This design was run with modified .lib files in place of the original ASAP7 PDK's. Gate delays, capacitances and power were changed (see the excerpt below), so these are not the results of the original ASAP7. The PDK's .lef, .gds and wire RC files are unchanged.

## src/rtl/clkmux_cfg_loader_if.sv

```systemverilog
// Serial configuration handshake between a frame source and the clock-mux config loader.
// The source drives the request/data side; the loader returns status.
interface clkmux_cfg_loader_if;
  logic cfg_start;
  logic cfg_abort;
  logic sdi;
  logic sdi_vld;
  logic busy;
  logic done;
  logic perr;

  modport master (
    output cfg_start,
    output cfg_abort,
    output sdi,
    output sdi_vld,
    input  busy,
    input  done,
    input  perr
  );

  modport slave (
    input  cfg_start,
    input  cfg_abort,
    input  sdi,
    input  sdi_vld,
    output busy,
    output done,
    output perr
  );
endinterface

```

## src/rtl/clkmux_cfg_loader.sv

```systemverilog
// Serial, even-parity-checked configuration loader for a 12:1 global clock-mux cell.
// A good frame is committed to cbit/cbitb/cenb only while prog isolates the mux output.
module clkmux_cfg_loader #(
  parameter int unsigned NCBIT    = 6,
  parameter int unsigned PROG_CYC = 4
) (
  input  logic                 clk,
  input  logic                 rstb,
  clkmux_cfg_loader_if.slave   cfg,
  output logic                 prog,
  output logic [NCBIT-1:0]     cbit,
  output logic [NCBIT-1:0]     cbitb,
  output logic                 cenb
);

  localparam int unsigned FRAME = NCBIT + 2;
  localparam int unsigned CntW  = $clog2(FRAME);
  localparam int unsigned PcntW = $clog2(PROG_CYC);

  typedef enum logic [2:0] {
    StIdle,
    StShift,
    StCheck,
    StProg,
    StDone
  } state_e;

  state_e           state_q;
  logic [FRAME-1:0] shadow_q;
  logic [CntW-1:0]  cnt_q;
  logic [PcntW-1:0] pcnt_q;
  logic             busy_q;
  logic             done_q;
  logic             perr_q;

  assign cfg.busy = busy_q;
  assign cfg.done = done_q;
  assign cfg.perr = perr_q;

  always_ff @(posedge clk or negedge rstb) begin
    if (!rstb) begin
      state_q  <= StIdle;
      shadow_q <= '0;
      cnt_q    <= '0;
      pcnt_q   <= '0;
      busy_q   <= 1'b0;
      done_q   <= 1'b0;
      perr_q   <= 1'b0;
      prog     <= 1'b0;
      cbit     <= '0;
      cbitb    <= '1;
      cenb     <= 1'b1;
    end else begin
      done_q <= 1'b0;
      unique case (state_q)
        StIdle: begin
          if (cfg.cfg_start) begin
            state_q <= StShift;
            cnt_q   <= '0;
            perr_q  <= 1'b0;
            busy_q  <= 1'b1;
          end
        end
        StShift: begin
          // Abort wins over a bit arriving in the same cycle.
          if (cfg.cfg_abort) begin
            state_q <= StIdle;
            cnt_q   <= '0;
            busy_q  <= 1'b0;
          end else if (cfg.sdi_vld) begin
            shadow_q[cnt_q] <= cfg.sdi;
            if (cnt_q == CntW'(FRAME - 1)) begin
              state_q <= StCheck;
              cnt_q   <= '0;
            end else begin
              cnt_q <= cnt_q + 1'b1;
            end
          end
        end
        StCheck: begin
          if (^shadow_q == 1'b0) begin
            state_q <= StProg;
            pcnt_q  <= '0;
            prog    <= 1'b1;
          end else begin
            state_q <= StIdle;
            perr_q  <= 1'b1;
            busy_q  <= 1'b0;
          end
        end
        StProg: begin
          // Load at the end of p=1 so prog brackets the select change on both sides.
          if (pcnt_q == PcntW'(1)) begin
            cbit  <= shadow_q[NCBIT-1:0];
            cbitb <= ~shadow_q[NCBIT-1:0];
            cenb  <= shadow_q[NCBIT];
          end
          if (pcnt_q == PcntW'(PROG_CYC - 1)) begin
            state_q <= StDone;
            pcnt_q  <= '0;
            prog    <= 1'b0;
            busy_q  <= 1'b0;
            done_q  <= 1'b1;
          end else begin
            pcnt_q <= pcnt_q + 1'b1;
          end
        end
        StDone: begin
          state_q <= StIdle;
        end
        default: begin
          state_q <= StIdle;
        end
      endcase
    end
  end

endmodule

```

## src/flat_wrapper.sv

```systemverilog
// flat-port wrapper written by rule: the top's interface ports become plain ports
module clkmux_cfg_loader_flat 
#(
  parameter int unsigned NCBIT    = 6,
  parameter int unsigned PROG_CYC = 4
)
  (clk, rstb, prog, cbit, cbitb, cenb, cfg_cfg_start, cfg_cfg_abort, cfg_sdi, cfg_sdi_vld, cfg_busy, cfg_done, cfg_perr);
  clkmux_cfg_loader_if cfg_i ();
  input  logic clk;
  input  logic rstb;
  output logic prog;
  output logic [NCBIT-1:0] cbit;
  output logic [NCBIT-1:0] cbitb;
  output logic cenb;
  input wire logic [$bits(cfg_i.cfg_start)-1:0] cfg_cfg_start;
  input wire logic [$bits(cfg_i.cfg_abort)-1:0] cfg_cfg_abort;
  input wire logic [$bits(cfg_i.sdi)-1:0] cfg_sdi;
  input wire logic [$bits(cfg_i.sdi_vld)-1:0] cfg_sdi_vld;
  output wire logic [$bits(cfg_i.busy)-1:0] cfg_busy;
  output wire logic [$bits(cfg_i.done)-1:0] cfg_done;
  output wire logic [$bits(cfg_i.perr)-1:0] cfg_perr;
  assign cfg_i.cfg_start = cfg_cfg_start;
  assign cfg_i.cfg_abort = cfg_cfg_abort;
  assign cfg_i.sdi = cfg_sdi;
  assign cfg_i.sdi_vld = cfg_sdi_vld;
  assign cfg_busy = cfg_i.busy;
  assign cfg_done = cfg_i.done;
  assign cfg_perr = cfg_i.perr;
  clkmux_cfg_loader #(.NCBIT(NCBIT), .PROG_CYC(PROG_CYC)) u_core (.clk(clk), .rstb(rstb), .cfg(cfg_i), .prog(prog), .cbit(cbit), .cbitb(cbitb), .cenb(cenb));
endmodule
```

## config.mk

```make
export PLATFORM = asap7
export DESIGN_NAME = clkmux_cfg_loader_flat
export DESIGN_NICKNAME = d
export VERILOG_FILES = /design/src/rtl/clkmux_cfg_loader_if.sv /design/src/rtl/clkmux_cfg_loader.sv /design/src/flat_wrapper.sv
export SDC_FILE = /design/constraint.sdc
export NUM_CORES = 1
export LEC_CHECK = 0
export ABC_AREA = 1
export ABC_CLOCK_PERIOD_IN_PS = 210
export BUFFER_PORTS_ARGS = -buffer_cell BUFx4_ASAP7_75t_R
export CAP_MARGIN = 20
export CORE_AREA = 2 2 9.6 9.8
export CORNER = WC
export CTS_BUF_LIST = BUFx8_ASAP7_75t_R BUFx16f_ASAP7_75t_R
export CTS_CLUSTER_DIAMETER = 15
export DETAILED_ROUTE_END_ITERATION = 8
export DIE_AREA = 0 0 11.6 11.8
export PLACE_DENSITY = 0.8
export SETUP_SLACK_MARGIN = 5.0
export SYNTH_ARGS = -nofsm -noshare
export SYNTH_HDL_FRONTEND = slang
export SYNTH_SLANG_ARGS = --single-unit
export WC_NLDM_LIB_FILES = /design/modified/asap7sc7p5t_AO_RVT_SS_nldm_211120.lib /design/modified/asap7sc7p5t_INVBUF_RVT_SS_nldm_220122.lib /design/modified/asap7sc7p5t_OA_RVT_SS_nldm_211120.lib /design/modified/asap7sc7p5t_SIMPLE_RVT_SS_nldm_211120.lib /design/modified/asap7sc7p5t_SEQ_RVT_SS_nldm_220123.lib
```

## constraint.sdc

```tcl
# times in ps, capacitances in fF
create_clock -name clk -period 210 [get_ports clk]
set_input_delay 21 -clock clk [delete_from_list [all_inputs] [get_ports clk]]
set_output_delay 21 -clock clk [all_outputs]
set_load 10 [all_outputs]
```

## asap7_excerpts/config.mk

```make
# From asap7/config.mk (excerpt)
# The design's config.mk overrides what is set with ?=.
export DONT_USE_CELLS          = *x1p*_ASAP7* *xp*_ASAP7*
export DONT_USE_CELLS          += SDF* ICG*
export PLACE_DENSITY ?= 0.60
export MIN_ROUTING_LAYER       ?= M2
export MIN_CLK_ROUTING_LAYER   ?= M4
export MAX_ROUTING_LAYER       ?= M7
```

## asap7_excerpts/tech.lef

```lef
# From asap7/lef/asap7_tech_1x_201209.lef (excerpt)
LAYER M2
  TYPE ROUTING ;
  DIRECTION HORIZONTAL ;
  WIDTH 0.018 ;
  PITCH 0.045 0.036 ;
END M2
LAYER M3
  TYPE ROUTING ;
  DIRECTION VERTICAL ;
  PITCH 0.036 ;
  WIDTH 0.018 ;
END M3
LAYER M4
  TYPE ROUTING ;
  DIRECTION HORIZONTAL ;
  PITCH 0.048 ;
  WIDTH 0.024 ;
END M4
LAYER M5
  TYPE ROUTING ;
  DIRECTION VERTICAL ;
  PITCH 0.048 ;
  WIDTH 0.024 ;
END M5
LAYER M6
  TYPE ROUTING ;
  DIRECTION HORIZONTAL ;
  PITCH 0.064 ;
  WIDTH 0.032 ;
END M6
LAYER M7
  TYPE ROUTING ;
  DIRECTION VERTICAL ;
  PITCH 0.064 ;
  WIDTH 0.032 ;
  TYPE ROUTING ;
  DIRECTION VERTICAL ;
END M7
# From asap7/lef/asap7sc7p5t_28_R_1x_220121a.lef (excerpt)
SITE asap7sc7p5t
  CLASS CORE ;
  SIZE 0.054 BY 0.270 ;
END asap7sc7p5t
```

## asap7_excerpts/setRC.tcl

```tcl
# From asap7/setRC.tcl (excerpt)
# Resistance in kohm and capacitance in fF, per um of wire. Final timing uses extracted values instead.
set_layer_rc -layer M2 -resistance 4.62311E-02 -capacitance 1.84542E-01
set_layer_rc -layer M3 -resistance 3.63251E-02 -capacitance 1.53955E-01
set_layer_rc -layer M4 -resistance 2.03083E-02 -capacitance 1.89434E-01
set_layer_rc -layer M5 -resistance 1.93005E-02 -capacitance 1.71593E-01
set_layer_rc -layer M6 -resistance 1.18619E-02 -capacitance 1.76146E-01
set_layer_rc -layer M7 -resistance 1.25311E-02 -capacitance 1.47030E-01
set_wire_rc -signal -resistance 3.23151E-02 -capacitance 1.73323E-01
set_wire_rc -clock -resistance 5.13971E-02 -capacitance 1.44549E-01
```

## asap7_excerpts/modified/cells.lib

```liberty
/* modified .lib: these are not the original PDK's values */
/* An excerpt, not the whole library; the values are the modified ones that the flow read. It holds,
   for a selection of cell families, the type with the most total area after synthesis (run 1). Some
   cells of the worst setup path after layout (run 1) are included. Some of that path's arcs have
   their delay table, with only the index points near the path's slews and loads. Where several
   tables fit an arc's edges, the slowest sets its delay; tables that set no delay on this path are
   left out. Further tables are examples, with their first few index points only. Units and nominal
   conditions, the same in each file, are given once. Everything else is left out. */
/* /design/modified/asap7sc7p5t_AO_RVT_SS_nldm_211120.lib (modified) */
library (asap7sc7p5t_AO_RVT_SS_nldm_211120) {
  delay_model : table_lookup;
  capacitive_load_unit (1,ff);
  leakage_power_unit : "1pW";
  time_unit : "1ps";
  voltage_unit : "1V";
  nom_voltage : 0.63;
  lu_table_template (delay_template_7x7_x1) {
    variable_1 : input_net_transition;
    variable_2 : total_output_net_capacitance;
  }
  cell (AOI21x1_ASAP7_75t_R) {
    area : 0.11664;
    leakage_power () {
      value : 2930.21;
    }
    pin (Y) {
      direction : output;
      function : "(!A1 * !B) + (!A2 * !B)";
      timing () {
        related_pin : "A2";
        timing_sense : negative_unate;
        timing_type : combinational;
        cell_rise (delay_template_7x7_x1) {
          index_1 ("5, 10, 20");
          index_2 ("0.36, 0.72, 1.44");
          values ( \
            "9.13296, 10.8317, 14.1952", \
            "10.1525, 11.8656, 15.2404", \
            "11.9895, 13.7401, 17.114" \
          );
        }
      }
    }
    pin (A1) {
      direction : input;
      capacitance : 1.08092;
      rise_capacitance : 1.07185;
      fall_capacitance : 1.08092;
    }
    pin (A2) {
      direction : input;
      capacitance : 0.92962;
      rise_capacitance : 0.92962;
      fall_capacitance : 0.927258;
    }
    pin (B) {
      direction : input;
      capacitance : 1.11967;
      rise_capacitance : 1.11967;
      fall_capacitance : 1.11745;
    }
  }
}
/* /design/modified/asap7sc7p5t_INVBUF_RVT_SS_nldm_220122.lib (modified) */
library (asap7sc7p5t_INVBUF_RVT_SS_nldm_211120) {
  lu_table_template (delay_template_7x7_x1) {
    variable_1 : input_net_transition;
    variable_2 : total_output_net_capacitance;
  }
  power_lut_template (power_template_7x7_x1) {
    variable_1 : input_transition_time;
    variable_2 : total_output_net_capacitance;
  }
  cell (BUFx12f_ASAP7_75t_R) {
    area : 0.26244;
    leakage_power () {
      value : 12446.9;
    }
    pin (Y) {
      direction : output;
      function : "A";
    }
    pin (A) {
      direction : input;
      capacitance : 2.30634;
      rise_capacitance : 2.30634;
      fall_capacitance : 2.30531;
    }
  }
  cell (BUFx6f_ASAP7_75t_R) {
    area : 0.1458;
    pin (Y) {
      direction : output;
      function : "A";
      timing () {
        related_pin : "A";
        timing_sense : positive_unate;
        timing_type : combinational;
        cell_fall (delay_template_7x7_x1) {
          index_1 ("20, 40");
          index_2 ("2.88, 5.76");
          values ( \
            "25.0631, 28.0075", \
            "31.0493, 34.0137" \
          );
        }
      }
    }
    pin (A) {
      direction : input;
      capacitance : 1.18639;
      rise_capacitance : 1.18639;
      fall_capacitance : 1.1851;
    }
  }
  cell (INVx1_ASAP7_75t_R) {
    area : 0.04374;
    leakage_power () {
      value : 954.663;
    }
    pin (Y) {
      direction : output;
      function : "!A";
      timing () {
        related_pin : "A";
        timing_sense : negative_unate;
        timing_type : combinational;
        cell_fall (delay_template_7x7_x1) {
          index_1 ("5, 10, 20");
          index_2 ("0.72, 1.44");
          values ( \
            "5.67054, 8.14779", \
            "7.02695, 9.4325", \
            "9.32491, 12.0842" \
          );
        }
      }
      internal_power () {
        related_pin : "A";
        rise_power (power_template_7x7_x1) {
          index_1 ("5, 10");
          index_2 ("0.72, 1.44, 2.88");
          values ( \
            "0.0546507, 0.0554943, 0.0560941", \
            "0.0530884, 0.054291, 0.0549979" \
          );
        }
      }
    }
    pin (A) {
      direction : input;
      capacitance : 0.503526;
      rise_capacitance : 0.503526;
      fall_capacitance : 0.502957;
    }
  }
}
/* /design/modified/asap7sc7p5t_OA_RVT_SS_nldm_211120.lib (modified) */
library (asap7sc7p5t_OA_RVT_SS_nldm_211120) {
  lu_table_template (delay_template_7x7_x1) {
    variable_1 : input_net_transition;
    variable_2 : total_output_net_capacitance;
  }
  cell (OA21x2_ASAP7_75t_R) {
    area : 0.10206;
    leakage_power () {
      value : 3269.34;
    }
    pin (Y) {
      direction : output;
      function : "(A1 * B) + (A2 * B)";
      timing () {
        related_pin : "A1";
        timing_sense : positive_unate;
        timing_type : combinational;
        cell_rise (delay_template_7x7_x1) {
          index_1 ("5, 10");
          index_2 ("1.44, 2.88, 5.76");
          values ( \
            "26.2717, 31.3196, 40.1301", \
            "27.6037, 32.6586, 41.472" \
          );
        }
      }
    }
    pin (A1) {
      direction : input;
      capacitance : 0.589956;
      rise_capacitance : 0.584581;
      fall_capacitance : 0.589956;
    }
    pin (A2) {
      direction : input;
      capacitance : 0.624363;
      rise_capacitance : 0.624363;
      fall_capacitance : 0.623467;
    }
    pin (B) {
      direction : input;
      capacitance : 0.611349;
      rise_capacitance : 0.611349;
      fall_capacitance : 0.604379;
    }
  }
}
/* /design/modified/asap7sc7p5t_SIMPLE_RVT_SS_nldm_211120.lib (modified) */
library (asap7sc7p5t_SIMPLE_RVT_SS_nldm_211120) {
  lu_table_template (delay_template_7x7_x1) {
    variable_1 : input_net_transition;
    variable_2 : total_output_net_capacitance;
  }
  power_lut_template (power_template_7x7_x1) {
    variable_1 : input_transition_time;
    variable_2 : total_output_net_capacitance;
  }
  cell (AND3x1_ASAP7_75t_R) {
    area : 0.08748;
    leakage_power () {
      value : 3121.15;
    }
    pin (Y) {
      direction : output;
      function : "(A * B * C)";
      timing () {
        related_pin : "A";
        timing_sense : positive_unate;
        timing_type : combinational;
        cell_rise (delay_template_7x7_x1) {
          index_1 ("5, 10, 20");
          index_2 ("0.72, 1.44");
          values ( \
            "27.8322, 32.8953", \
            "28.8828, 33.916", \
            "31.2909, 36.339" \
          );
        }
      }
    }
    pin (A) {
      direction : input;
      capacitance : 0.471854;
      rise_capacitance : 0.47046;
      fall_capacitance : 0.471854;
    }
    pin (B) {
      direction : input;
      capacitance : 0.439574;
      rise_capacitance : 0.439574;
      fall_capacitance : 0.431706;
    }
    pin (C) {
      direction : input;
      capacitance : 0.438895;
      rise_capacitance : 0.438895;
      fall_capacitance : 0.429506;
    }
  }
  cell (NAND2x1_ASAP7_75t_R) {
    area : 0.08748;
    leakage_power () {
      value : 2090.79;
    }
    pin (Y) {
      direction : output;
      function : "(!A) + (!B)";
      timing () {
        related_pin : "A";
        timing_sense : negative_unate;
        timing_type : combinational;
        cell_rise (delay_template_7x7_x1) {
          index_1 ("5, 10, 20");
          index_2 ("0.72, 1.44, 2.88");
          values ( \
            "14.4924, 19.0877, 28.0847", \
            "16.0842, 20.719, 29.7534", \
            "19.5093, 24.116, 33.1506" \
          );
        }
      }
    }
    pin (A) {
      direction : input;
      capacitance : 0.813911;
      rise_capacitance : 0.813911;
      fall_capacitance : 0.78533;
    }
    pin (B) {
      direction : input;
      capacitance : 0.813511;
      rise_capacitance : 0.81343;
      fall_capacitance : 0.813511;
    }
  }
  cell (NOR2x1_ASAP7_75t_R) {
    area : 0.08748;
    leakage_power () {
      value : 2678.01;
    }
    pin (Y) {
      direction : output;
      function : "(!A * !B)";
      timing () {
        related_pin : "B";
        timing_sense : negative_unate;
        timing_type : combinational;
        cell_fall (delay_template_7x7_x1) {
          index_1 ("5, 10, 20");
          index_2 ("0.72, 1.44");
          values ( \
            "5.60637, 7.65727", \
            "6.52328, 8.57648", \
            "8.50262, 10.6045" \
          );
        }
      }
      internal_power () {
        related_pin : "B";
        rise_power (power_template_7x7_x1) {
          index_1 ("5, 10, 20");
          index_2 ("0.72, 1.44");
          values ( \
            "0.11281, 0.114451", \
            "0.109785, 0.111754", \
            "0.107345, 0.108947" \
          );
        }
      }
    }
    pin (A) {
      direction : input;
      capacitance : 0.752164;
      rise_capacitance : 0.730474;
      fall_capacitance : 0.752164;
    }
    pin (B) {
      direction : input;
      capacitance : 0.764523;
      rise_capacitance : 0.764523;
      fall_capacitance : 0.763145;
    }
  }
  cell (TIEHIx1_ASAP7_75t_R) {
    area : 0.04374;
    leakage_power () {
      value : 1.51222;
    }
    pin (H) {
      direction : output;
      function : "1";
    }
  }
  cell (XOR2x2_ASAP7_75t_R) {
    area : 0.16038;
    leakage_power () {
      value : 7142.62;
    }
    pin (Y) {
      direction : output;
      function : "(A * !B) + (!A * B)";
      timing () {
        related_pin : "A";
        timing_sense : positive_unate;
        timing_type : combinational;
        when : "!B";
        cell_fall (delay_template_7x7_x1) {
          index_1 ("40, 80, 160");
          index_2 ("1.44, 2.88");
          values ( \
            "36.2963, 40.2608", \
            "44.5285, 48.6265", \
            "55.8413, 60.1751" \
          );
        }
      }
    }
    pin (A) {
      direction : input;
      capacitance : 0.931981;
      rise_capacitance : 0.861858;
      fall_capacitance : 0.931981;
    }
    pin (B) {
      direction : input;
      capacitance : 0.991272;
      rise_capacitance : 0.991272;
      fall_capacitance : 0.982467;
    }
  }
}
/* /design/modified/asap7sc7p5t_SEQ_RVT_SS_nldm_220123.lib (modified) */
library (asap7sc7p5t_SEQ_RVT_SS_nldm_220123) {
  lu_table_template (delay_template_7x7) {
    variable_1 : input_net_transition;
    variable_2 : total_output_net_capacitance;
  }
  power_lut_template (passive_power_template_7x1) {
    variable_1 : input_transition_time;
  }
  cell (DFFASRHQNx1_ASAP7_75t_R) {
    area : 0.37908;
    leakage_power () {
      value : 7047.73;
    }
    pin (QN) {
      direction : output;
      function : "IQN";
      timing () {
        related_pin : "CLK";
        timing_sense : non_unate;
        timing_type : rising_edge;
        cell_fall (delay_template_7x7) {
          index_1 ("10, 20, 40");
          index_2 ("1.44, 2.88, 5.76, 11.52");
          values ( \
            "58.593, 67.68, 80.823, 101.752", \
            "60.947, 70.0371, 83.1859, 104.102", \
            "65.3658, 74.4621, 87.6019, 108.541" \
          );
        }
      }
    }
    pin (CLK) {
      direction : input;
      capacitance : 0.364545;
      rise_capacitance : 0.364545;
      fall_capacitance : 0.364053;
      internal_power () {
        when : "(!D * !RESETN * !SETN * !QN)";
        rise_power (passive_power_template_7x1) {
          index_1 ("5, 10, 20");
          values ( \
            "0.184673, 0.183306, 0.181139" \
          );
        }
      }
    }
    pin (D) {
      direction : input;
      capacitance : 0.443361;
      rise_capacitance : 0.443361;
      fall_capacitance : 0.438222;
    }
    pin (RESETN) {
      direction : input;
      capacitance : 0.591381;
      rise_capacitance : 0.591381;
      fall_capacitance : 0.588895;
    }
    pin (SETN) {
      direction : input;
      capacitance : 0.862184;
      rise_capacitance : 0.862184;
      fall_capacitance : 0.861756;
    }
    ff (IQN,IQNN) {
      clear : "!SETN";
      clocked_on : "CLK";
      next_state : "!D";
      preset : "!RESETN";
    }
  }
}
```

Results with the modified .lib:
# Word level (Yosys, flattened, before mapping)
# Cells that the tools add are included.
# Widths: inputs -> output; s select.
[totals]
in_bits = 6
reg_bits = 33
output_inout_bits = 17
[op_classes]
reduce_logical = 15
eq_ne = 13
bitwise = 2
n_mux = 30
magnitude_cmp = 2
add_sub_neg = 2
[op_table]
columns = ["cell", "count"]
rows = [
  ["$mux 3", 9],
  ["$pmux 3 s4", 1],
  ["$reduce_and 3->1", 4],
  ["$mux 1", 10],
  ["$bwmux 8", 1],
  ["$reduce_xor 8->1", 1],
  ["$eq 3x2->1 const B", 2],
  ["$mux 2", 3],
  ["$ne 2x2->1 const B", 3],
  ["$not 6->6", 1],
  ["$pmux 3 s2", 1],
  ["$reduce_bool 2->1", 3],
  ["$reduce_and 5->1", 1],
  ["$lt 3x4->1 const B", 1],
  ["$ne 2x1->1 const B", 2],
  ["$pmux 1 s2", 2],
  ["$pmux 1 s4", 1],
  ["$pmux 2 s2", 1],
  ["$reduce_and 2->1", 2],
  ["$reduce_and 4->1", 1],
  ["$reduce_bool 4->1", 1],
  ["$add 3x1->3 const B", 1],
  ["$demux 1 s3", 1],
  ["$eq 3x1->1 const B", 1],
  ["other kinds (10)", 10],
]

# Logic depth before layout (Yosys ltp)
# Gate-level depths: netlist (run 1).
[depth]
depth_word = 5
ltp_mapped = 12
ltp_nobuf = 12

# Least setup slack after synthesis (run 1)
# OpenSTA, ideal clock, no wires.
[synth_timing]
kind = "reg2reg"
startpoint = "reg u_core.state_q[2]"
endpoint = "reg u_core.cbit[3]"
path_slack_ps = -29.6
stages_incl_launch_ff = 10
setup_time_ps = 20.4
required_time_ps = 189.6
arrival_time_ps = 219.2
path_cell_list = "DFFASRHQNx1 -> INVx2 -> NOR2x2 -> AND2x4 -> AND3x4 -> BUFx12f -> BUFx12f -> NOR2x1 -> AOI21x1 -> INVx2"
[synth_between]
elab_chain_len = 2
[synth_lines]
columns = ["item", "line", "rtl"]
rows = [
  ["start, declared", "clkmux_cfg_loader.sv:28", "state_e state_q;"],
  ["start signal, assigned", "clkmux_cfg_loader.sv:42", "state_q <= StIdle;"],
  ["start signal, assigned", "clkmux_cfg_loader.sv:58", "state_q <= StShift;"],
  ["start signal, assigned", "clkmux_cfg_loader.sv:67", "state_q <= StIdle;"],
  ["$eq 3x2->1", "clkmux_cfg_loader.sv:55", "unique case (state_q)"],
  ["$reduce_and 2->1 (no line)", "n/a", ""],
  ["end signal, assigned", "clkmux_cfg_loader.sv:94", "cbit <= shadow_q[NCBIT-1:0];"],
  ["end, declared", "clkmux_cfg_loader.sv:11", "output logic [NCBIT-1:0] cbit,"],
]
# Every way passes these cells.
# A chain may end at the register's enable or synchronous reset.

# Worst setup path in the final report (run 1)
[layout_timing]
startpoint = "reg u_core.shadow_q[5]"
endpoint = "reg u_core.perr_q, in the netlist u_core.cfg.perr"
[layout_between]
elab_chain_len = 3
[layout_lines]
columns = ["item", "line", "rtl"]
rows = [
  ["start, declared", "clkmux_cfg_loader.sv:29", "logic [FRAME-1:0] shadow_q;"],
  ["start signal, assigned by index", "clkmux_cfg_loader.sv:71", "shadow_q[cnt_q] <= cfg.sdi;"],
  ["$reduce_xor 8->1", "clkmux_cfg_loader.sv:81", "if (^shadow_q == 1'b0) begin"],
  ["$ne 2x1->1 (no line)", "n/a", ""],
  ["$reduce_and 3->1 (no line)", "n/a", ""],
  ["end signal, assigned", "clkmux_cfg_loader.sv:48", "perr_q <= 1'b0;"],
  ["end signal, assigned", "clkmux_cfg_loader.sv:60", "perr_q <= 1'b0;"],
  ["end signal, assigned", "clkmux_cfg_loader.sv:87", "perr_q <= 1'b1;"],
  ["end, declared", "clkmux_cfg_loader.sv:34", "logic perr_q;"],
]
# Every way passes these cells.

# Use of the excerpt's cells after synthesis (run 1)
[synth_cell_usage]
columns = ["cell_type", "count", "area_um2"]
rows = [
  ["DFFASRHQNx1", 33, 12.510],
  ["NOR2x1", 71, 6.211],
  ["INVx1", 54, 2.362],
  ["AOI21x1", 20, 2.333],
  ["AND3x1", 11, 0.962],
  ["BUFx12f", 3, 0.787],
  ["XOR2x2", 3, 0.481],
  ["NAND2x1", 3, 0.262],
  ["OA21x2", 2, 0.204],
  ["TIEHIx1", 1, 0.044],
  ["types not in the excerpt (13)", 33, 3.426],
  ["all cells", 234, 29.583],
]

# Worst setup path after layout (run 1), arc by arc
# With extracted wires. A load is pins plus wire; the timer also models wire resistance, so a delay can differ from the table's value at that load.
[layout_launch]
kind = "reg2reg"
launch_clk_at_ps = 56.1
[layout_path_arcs]
columns = ["cell_type", "arc", "edge_in_out", "wire_delay_in_ps", "input_transition_ps", "load_fF", "cell_delay_ps", "t_out_ps"]
rows = [
  ["DFFASRHQNx1", "CLK->QN", "rise->fall", 0.0, 17.2, 3.93, 74.0, 130.1],
  ["XOR2x2", "A->Y", "fall->fall", 0.4, 46.3, 1.63, 38.1, 168.5],
  ["NOR2x1", "B->Y", "fall->rise", 0.1, 14.4, 0.85, 8.6, 177.2],
  ["NOR2x1", "B->Y", "rise->fall", 0.1, 10.9, 0.94, 7.3, 184.6],
  ["NOR2x1", "A->Y", "fall->rise", 0.1, 9.4, 1.95, 12.8, 197.4],
  ["NOR3x2", "B->Y", "rise->fall", 0.1, 19.1, 5.57, 16.1, 213.7],
  ["BUFx6f", "A->Y", "fall->fall", 0.6, 24.2, 0.82, 24.2, 238.5],
  ["NOR2x1", "B->Y", "fall->rise", 0.1, 7.8, 0.52, 6.4, 245.0],
  ["INVx1", "A->Y", "rise->fall", 0.0, 7.9, 0.98, 7.3, 252.3],
  ["AOI21x1", "A2->Y", "fall->rise", 0.1, 9.0, 0.50, 10.6, 262.9],
]
[layout_path_end]
arrival_time_ps = 263.0
required_time_ps = 246.7
path_slack_ps = -16.3

Results with the modified .lib:
==> results of run 1 <==
[logic make-up (layout without fill, tap and decap cells)]
group	Yosys count	in the layout	synth area share
AOI/OAI and AO/OA	33	33	0.121
xor gates and xnor gates	4	4	0.0217
buffers and inverters	67	130	0.127
DFF	33	33	0.423
other	1	33	0.00148
and+or+nand+nor	96	99	0.306
[metal layers]
layer / vias up / share of wire
M5: 0 / 0.037
M7: - / 0
M6: 0 / 0
M2: 1083 / 0.37
M3: 84 / 0.50
M1: 850 / -
M4: 19 / 0.079
[power by group]
group | leakage (uW) | switching [uW] | internal (uW)
Sequential | 0.126 | 45.6 | 172
Combinational | 0.548 | 312 | 145
Clock | 0.0220 | 47.7 | 44.0
[flip-flops by register name, indices dropped and copies added, names as in the netlist]
name,count
u_core.cbitb,6
u_core.shadow_q,8
u_core.cbit,6
u_core.pcnt_q,2
u_core.prog,1
u_core.cfg.busy,1
u_core.cfg.perr,1
u_core.state_q,3
u_core.cfg.done,1
u_core.cenb,1
u_core.cnt_q,3
[how the worst min path moves through the flow]
stage                                     start                          end
floorplan                                  rstb  u_core.cbitb[0]$_DFFE_PN1P_
global placement    u_core.cfg.perr$_DFFE_PN0P_  u_core.cfg.perr$_DFFE_PN0P_
detailed placement  u_core.cfg.perr$_DFFE_PN0P_  u_core.cfg.perr$_DFFE_PN0P_
CTS                               cfg_cfg_start  u_core.cfg.perr$_DFFE_PN0P_
global route                      cfg_cfg_start  u_core.cfg.perr$_DFFE_PN0P_
finish                            cfg_cfg_start  u_core.cfg.perr$_DFFE_PN0P_
[placed cells by master, fill, tap and decap left out, types with 4 or more instances in the layout]
cell type,netlist,routed
AND3x1,11,11
AND3x4,1,4
AO21x1,8,8
AOI21x1,20,20
BUFx2,2,32
BUFx3,0,5
BUFx4,0,21
BUFx8,0,5
DFFASRHQNx1,33,33
INVx1,54,44
INVx2,8,18
NOR2x1,71,67
NOR2x2,2,6
TIEHIx1,1,33
[stage by stage]
| stage | worst slack, ps | utilization | TNS, ps | power (uW) | hold WS, ps |
|---|---|---|---|---|---|
| floorplan | -28.8 | - | -406 | 563 | -6.42 |
| global placement | -18.8 | 0.640 | -311 | 644 | 52.7 |
| detailed placement | -22.6 | 0.640 | -413 | 649 | 53.8 |
| CTS | -15.2 | 0.682 | -163 | 767 | 7.43 |
| global route | -23.1 | 0.689 | -352 | 805 | 7.63 |
| finish | -16.3 | 0.689 | -139 | 766 | 7.81 |
[worst reg2reg max path, delay by kind of cell (launching register included)]
kind | cells | stage delay [ps]
buffers and inverters | 2 | 32
XOR/XNOR | 1 | 38
AO/OA/AOI/OAI | 1 | 11
flip-flops | 1 | 74
AND/OR/NAND/NOR | 5 | 52
[final cells by class]
cell class,instances,area [um^2],share of cell area
clock buffer,5,0.875,0.0224
inverter,62,2.99,0.0765
clock inverter,3,0.204,0.00522
multi-input combinational,136,14.2,0.365
sequential,33,12.5,0.320
timing repair buffer,60,5.18,0.132
tie,33,1.44,0.0369
tap,56,1.63,0.0418
[timing repair]
action                                  CTS  global route
cloned                                    3             0
hold buffers                              2             0
setup buffers                             4             3
endpoints found under the setup margin   31            32
gates resized for setup                  10             3
pin swaps                                 4            11
endpoints found under the hold margin    27             0
==> summary.md, run 1 <==
| Metric | Value |
|---|---|
| Status | finished, violations left |
| Failing checks | negative setup slack |
| Crit path largest cell delay | 74 ps |
| Number of global-route vias before repair | 1962 |
| Area grow syn2layout | 32.1% |
| Global-route wire length before repair | 870 um |
| VDD IR max | 4300 uV |
| Worst EP required | 247 ps |
| Clk slew on worst S/H paths | 17 ps |
| Worst Path Buf+Inv | 2 |
| DR vias | 2036 |
| M2 Wirelength | 184 um |
| Period utilization | 1.08 |
| Leak | 0.696 uW |
| Post-DP Area | 36.3 um^2 |
| Yosys top cell by area | DFFASRHQNx1 |
| Die H | 11.8 um |
| Count of warnings emitted by yosys | 1 |
| CTS buffer count | 5 |
| Endpoints failing setup | 19 |
| Die area | 137 um^2 |
| Crit path capture type | register |
| Initial DRT Pass Iterations | 2 |
| Max_slew headroom | 0.693 |
| Fin. Hold Viols | 0 |
| Post-synth cell types | 23 |
| M3 wire len | 248 um |
| Worst path top cell family by delay | flip-flops |
| Final GP Congestion | 0.517 |
| DR DRC count | 0 |
| # IOs | 23 |
| Reg2Reg Setup Slack | -16 ps |
| Most instantiated cells after synthesis | NOR2x1, INVx1, DFFASRHQNx1, AOI21x1, AND3x1 |
| Design area | 39.1 um^2 |
| Critical Path Start | u_core.shadow_q[5]$_DFFE_PN0P_ |
| M4 WL | 39 um |
| RR Startpoint | u_core.shadow_q[5]$_DFFE_PN0P_ |
| Critical path's most frequent cell | NOR2x1 |
| Top Usage Layer GRT | M2 |
| Via density | 5.25 |
| Hold depth | 3 |
| Fillcell total | 311 |
| Post-DP HPWL | 360 um |
| RSZ-0062 raised after global routing | true |
| Max-Cap Viols | 0 |
| H-tree depth | 2 |
| Ys async rst share | 1.00 |
| Top cells by area, synth | DFFASRHQNx1, NOR2x1, INVx1, AOI21x1, AND3x1 |
| Setup slack after layout | -16.3 ps |
| Wirelength per Cell | 1.27 um |
| Layout cell share with drive strength beyond 1 | 0.325 |
| Slowest CP cell | DFFASRHQNx1 |
| Power per cell area | 19600 nW/um^2 |
| CP Class | register to register |
| Cells along the critical path | XOR2x2, NOR2x1, NOR2x1, NOR2x1, NOR3x2, BUFx6f, NOR2x1, INVx1, AOI21x1 |
| Hold Crit Class | input port to register |
| Initial cell density of the core | 0.521 |
| Final ANT Viol Nets | 0 |
| CP arrival | 263 ps |
| Post-Syn Area per Cell | 0.126 um^2 |
| M2 Use GR | 0.101 |
| Root Buffer | BUFx8 |
| Final Instance Count excl. Fillers | 388 |
| Total Routed Length | 492 um |
| Overflow after GRT | 0 |
| M4 usage in global routing | 0.0127 |
| Die Wd | 11.6 um |
| Clock skew | 1.87 ps |
| Clock Tree Buf Depth | 2 |
| Top-area cell type share of the netlist area | 0.423 |
| Register area share after synthesis | 0.423 |
| Crit path launch type | register |
| Initial DRC Count | 70 |
| Post-Syn Area | 29.6 um^2 |
| Worst setup path end | u_core.cfg.perr$_DFFE_PN0P_ |
| Synth Instances | 234 |
| CTS sink cnt | 33 |
| Achievable Freq | 4420 MHz |
| Core area | 56.7 um^2 |
| Post-synthesis register bit count | 33 |
| Port bufs | 22 |
| Final slew viol count | 0 |
| CTS tree | done |
| Crit path time final | 226 ps |
| Top-count cell post-synth | NOR2x1 |
| Main flop type after synthesis | DFFASRHQNx1 |
| Clock Latency Late Sink | 57 ps |
| Least-Margin Pin Slew | 98.2 ps |
| M3 Use GR | 0.0997 |
| Final #Nets | 337 |
| Antenna diodes | 0 |
| GRT Resource Usage Total | 0.0477 |
| Placed insts | 368 |
| Worst R2R Path Depth | 9 |
| Pin count of the biggest net entering global routing | 34 |
| Reg2reg end | u_core.cfg.perr$_DFFE_PN0P_ |
| Crit Path Max Fanout | 5 |
| Row count | 28 |
| WP depth | 9 |
No activity file was read; power rests on OpenSTA's default activity.
==> run 2: changes to the inputs <==
Settings changed: ABC_CLOCK_PERIOD_IN_PS 210 to 208, CELL_PAD_IN_SITES_DETAIL_PLACEMENT set to 0, CELL_PAD_IN_SITES_GLOBAL_PLACEMENT set to 2, CORE_AREA 2 2 9.6 9.8 to 2 2 11.3 11.5, DIE_AREA 0 0 11.6 11.8 to 0 0 13.3 13.5, PLACE_DENSITY 0.8 to 0.81, SLEW_MARGIN set to 25.
Clock period 210 ps to 208 ps, I/O delays scaled along.
Results with the modified .lib:
==> run 2 against run 1 <==
Core utilization decreased by 20 points. Sequential cell count unchanged. First-iteration DRC count decreased by 66%. Critical path depth unchanged. Final cell count increased by 5.2%. Clock skew increased by 0.92 ps. Largest cell class unchanged. The flow still finishes with violations (negative setup slack).
==> summary.md, run 2 (same netlist as run 1, synthesis figures left out) <==
| Metric | Value |
|---|---|
| Status | finished, violations left (unchanged) |
| Failing checks | negative setup slack (unchanged) |
| Power per cell area | 19300 nW/um^2 (was 19600 nW/um^2) |
| Clock Latency Late Sink | 57 ps (about the same) |
| Max_slew headroom | 0.687 (was 0.693) |
| Largest regs | u_core.shadow_q x8, u_core.cbit x6, u_core.cbitb x6 (unchanged) |
| M2 Wirelength | 210 um (was 184 um) |
| Final setup TNS | -275 ps (was -139 ps) |
| Clock skew | 2.79 ps (was 1.87 ps) |
| Total Power | 795 uW (was 766 uW) |
| M4 WL | 24 um (was 39 um) |
| Number of global-route vias before repair | 1995 (was 1962) |
| Initial DRT Pass Iterations | 3 (was 2) |
| Reg2Reg Setup Slack | -18 ps (was -16 ps) |
| Final core occ | 0.486 (was 0.689) |
| M3 wire len | 275 um (was 248 um) |
| Die H | 13.5 um (was 11.8 um) |
| Least-Margin Pin Slew | 100 ps (was 98.2 ps) |
| Clk slew on worst S/H paths | 18 ps (was 17 ps) |
| VDD IR max | 5870 uV (was 4300 uV) |
| DR DRC count | 0 (unchanged) |
| Max-Cap Viols | 0 (unchanged) |
| Period utilization | 1.08 (about the same) |
| Crit path time final | 226 ps (about the same) |
| Most common cell after layout, fill and taps aside | NOR2x1 (unchanged) |
| Clock Tree Buf Depth | 2 (unchanged) |
| Area grow syn2layout | 39.2% (was 32.1%) |
| Final #Nets | 345 (was 337) |
| Crit path capture type | register (unchanged) |
| Layout cell share with drive strength beyond 1 | 0.391 (was 0.325) |
| Root Buffer | BUFx8 (unchanged) |
| Row count | 34 (was 28) |
| Multi-input gate area | 15.0 um^2 (was 14.2 um^2) |
| Global-route wire length before repair | 911 um (was 870 um) |
| Fillcell total | 479 (was 311) |
| CTS sink cnt | 33 (unchanged) |
| Pin count of the biggest net entering global routing | 34 (unchanged) |
| Fin. Hold Viols | 0 (unchanged) |
| Wirelength per Cell | 1.30 um (was 1.27 um) |
| Overflow after GRT | 0 (unchanged) |
| Final slew viol count | 0 (unchanged) |
| Endpoints failing setup | 29 (was 19) |
| Largest register FFs | 8 (unchanged) |
| Post-DP HPWL | 389 um (was 360 um) |
| RR Startpoint | u_core.shadow_q[5]$_DFFE_PN0P_ (unchanged) |
| Worst setup path end | u_core.cfg.perr$_DFFE_PN0P_ (unchanged) |
| Port bufs | 22 (unchanged) |
| Final GP Congestion | 0.522 (was 0.517) |
| Initial cell density of the core | 0.349 (was 0.521) |
| Top reg by flops | u_core.shadow_q (unchanged) |
| CP Class | register to register (unchanged) |
| # IOs | 23 (unchanged) |
| Total Routed Length | 530 um (was 492 um) |
| Final ANT Viol Nets | 0 (unchanged) |
| Flip-flop and latch area | 12.5 um^2 (unchanged) |
| Hold Crit Class | input port to register (unchanged) |
| Antenna diodes | 0 (unchanged) |
| Critical Path Start | u_core.shadow_q[5]$_DFFE_PN0P_ (unchanged) |
| Die Wd | 13.3 um (was 11.6 um) |
| Via density | 4.95 (was 5.25) |
| Core area | 84.8 um^2 (was 56.7 um^2) |
| Initial DRC Count | 24 (was 70) |
| Worst R2R Path Depth | 9 (unchanged) |
| Setup slack after layout | -17.7 ps (was -16.3 ps) |
| CTS tree | done (unchanged) |
| RSZ-0062 raised after global routing | true (unchanged) |
| H-tree depth | 2 (unchanged) |
| Achievable Freq | 4430 MHz (was 4420 MHz) |
| Leak | 0.757 uW (was 0.696 uW) |
| Worst EP required | 245 ps (was 247 ps) |
| Reg2reg end | u_core.cfg.perr$_DFFE_PN0P_ (unchanged) |
| Crit Path Max Fanout | 5 (unchanged) |
| Die area | 180 um^2 (was 137 um^2) |
| CTS buffer count | 5 (unchanged) |
| CP arrival | 263 ps (about the same) |
| GRT Resource Usage Total | 0.0381 (was 0.0477) |
| Most frequent cells in the layout | NOR2x1, INVx1, BUFx2 (was NOR2x1, INVx1, DFFASRHQNx1, TIEHIx1, BUFx2) |
| Crit path launch type | register (unchanged) |
| DR vias | 2020 (was 2036) |
## run 2: cell types whose count changed in the layout (fill, tap and decap cells not counted), moves of 2 or more
cell,before,now
BUFx4f,1,3
INVx2,18,24
BUFx2,32,35
NOR2x1,67,59
BUFx4,21,19
NAND2x2,0,2
NOR2x2,6,14
BUFx6f,1,6
INVx1,44,39
NAND2x1,3,1
## run 2: stage by stage
stage	cells	cell area, um^2	worst slack (ps)	hold slack (ps)
after global placement	387	37.1	-25.1	52.0
after floorplan	266	31.2	-30.8	-6.62
final	408	41.2	-17.7	6.85
after CTS	407	40.6	-18.0	6.52
after global routing	408	41.2	-25.7	5.85
after detailed placement	387	37.1	-27.4	52.7
## run 2: layout make-up
| type | instances | share of cell area |
|---|---|---|
| Multi-Input combinational cell | 136 | 0.364 |
| Sequential cell | 33 | 0.304 |
| Timing Repair Buffer | 68 | 0.149 |
| Inverter | 62 | 0.0758 |
| Tap cell | 68 | 0.0481 |
| Tie cell | 33 | 0.0350 |
| Clock buffer | 5 | 0.0212 |
| Clock inverter | 3 | 0.00319 |
## run 2: worst max-delay path, stage by stage, from the launching register on
cell and delay (ps):
DFFASRHQNx1 72, XOR2x2 36, NOR2x1 10, NOR2x1 7, NOR2x1 13, NOR3x2 16, BUFx3 26, NOR2x1 7
INVx1 8, AOI21x1 11
## run 2: how the worst min path moves through the flow
stage                                 from                           to  slack (ps)  cells after the start
6_report                     cfg_cfg_start  u_core.cfg.perr$_DFFE_PN0P_           7                      3
5_1_grt                      cfg_cfg_start  u_core.cfg.perr$_DFFE_PN0P_           6                      3
4_1_cts                      cfg_cfg_start  u_core.cfg.perr$_DFFE_PN0P_           7                      3
3_5_place_dp   u_core.cfg.perr$_DFFE_PN0P_  u_core.cfg.perr$_DFFE_PN0P_          53                      1
3_3_place_gp   u_core.cfg.perr$_DFFE_PN0P_  u_core.cfg.perr$_DFFE_PN0P_          52                      1
2_1_floorplan                         rstb  u_core.cbitb[0]$_DFFE_PN1P_          -7                      0
## run 2: metal layers
| layer | track usage | vias up | share of wire |
|---|---|---|---|
| M7 | 0 | - | 0 |
| M6 | 0 | 0 | 0 |
| M5 | 0.0141 | 0 | 0.038 |
| M4 | 0.00874 | 21 | 0.045 |
| M3 | 0.0802 | 58 | 0.52 |
| M2 | 0.0814 | 1076 | 0.40 |
| M1 | - | 865 | - |
## run 2: repair_timing
item | CTS | global route
endpoints found under the setup margin | 31 | 32
endpoints found under the hold margin | 27 | 0
setup buffers | 7 | 1
gates resized for setup | 34 | 14
hold buffers | 2 | 0
pin swaps | 19 | 12
cloned | 3 | 0
## run 2: power breakdown
part | internal (uW) | switching, uW
clock network | 43.3 | 46.1
logic | 157 | 328
registers | 173 | 46.6
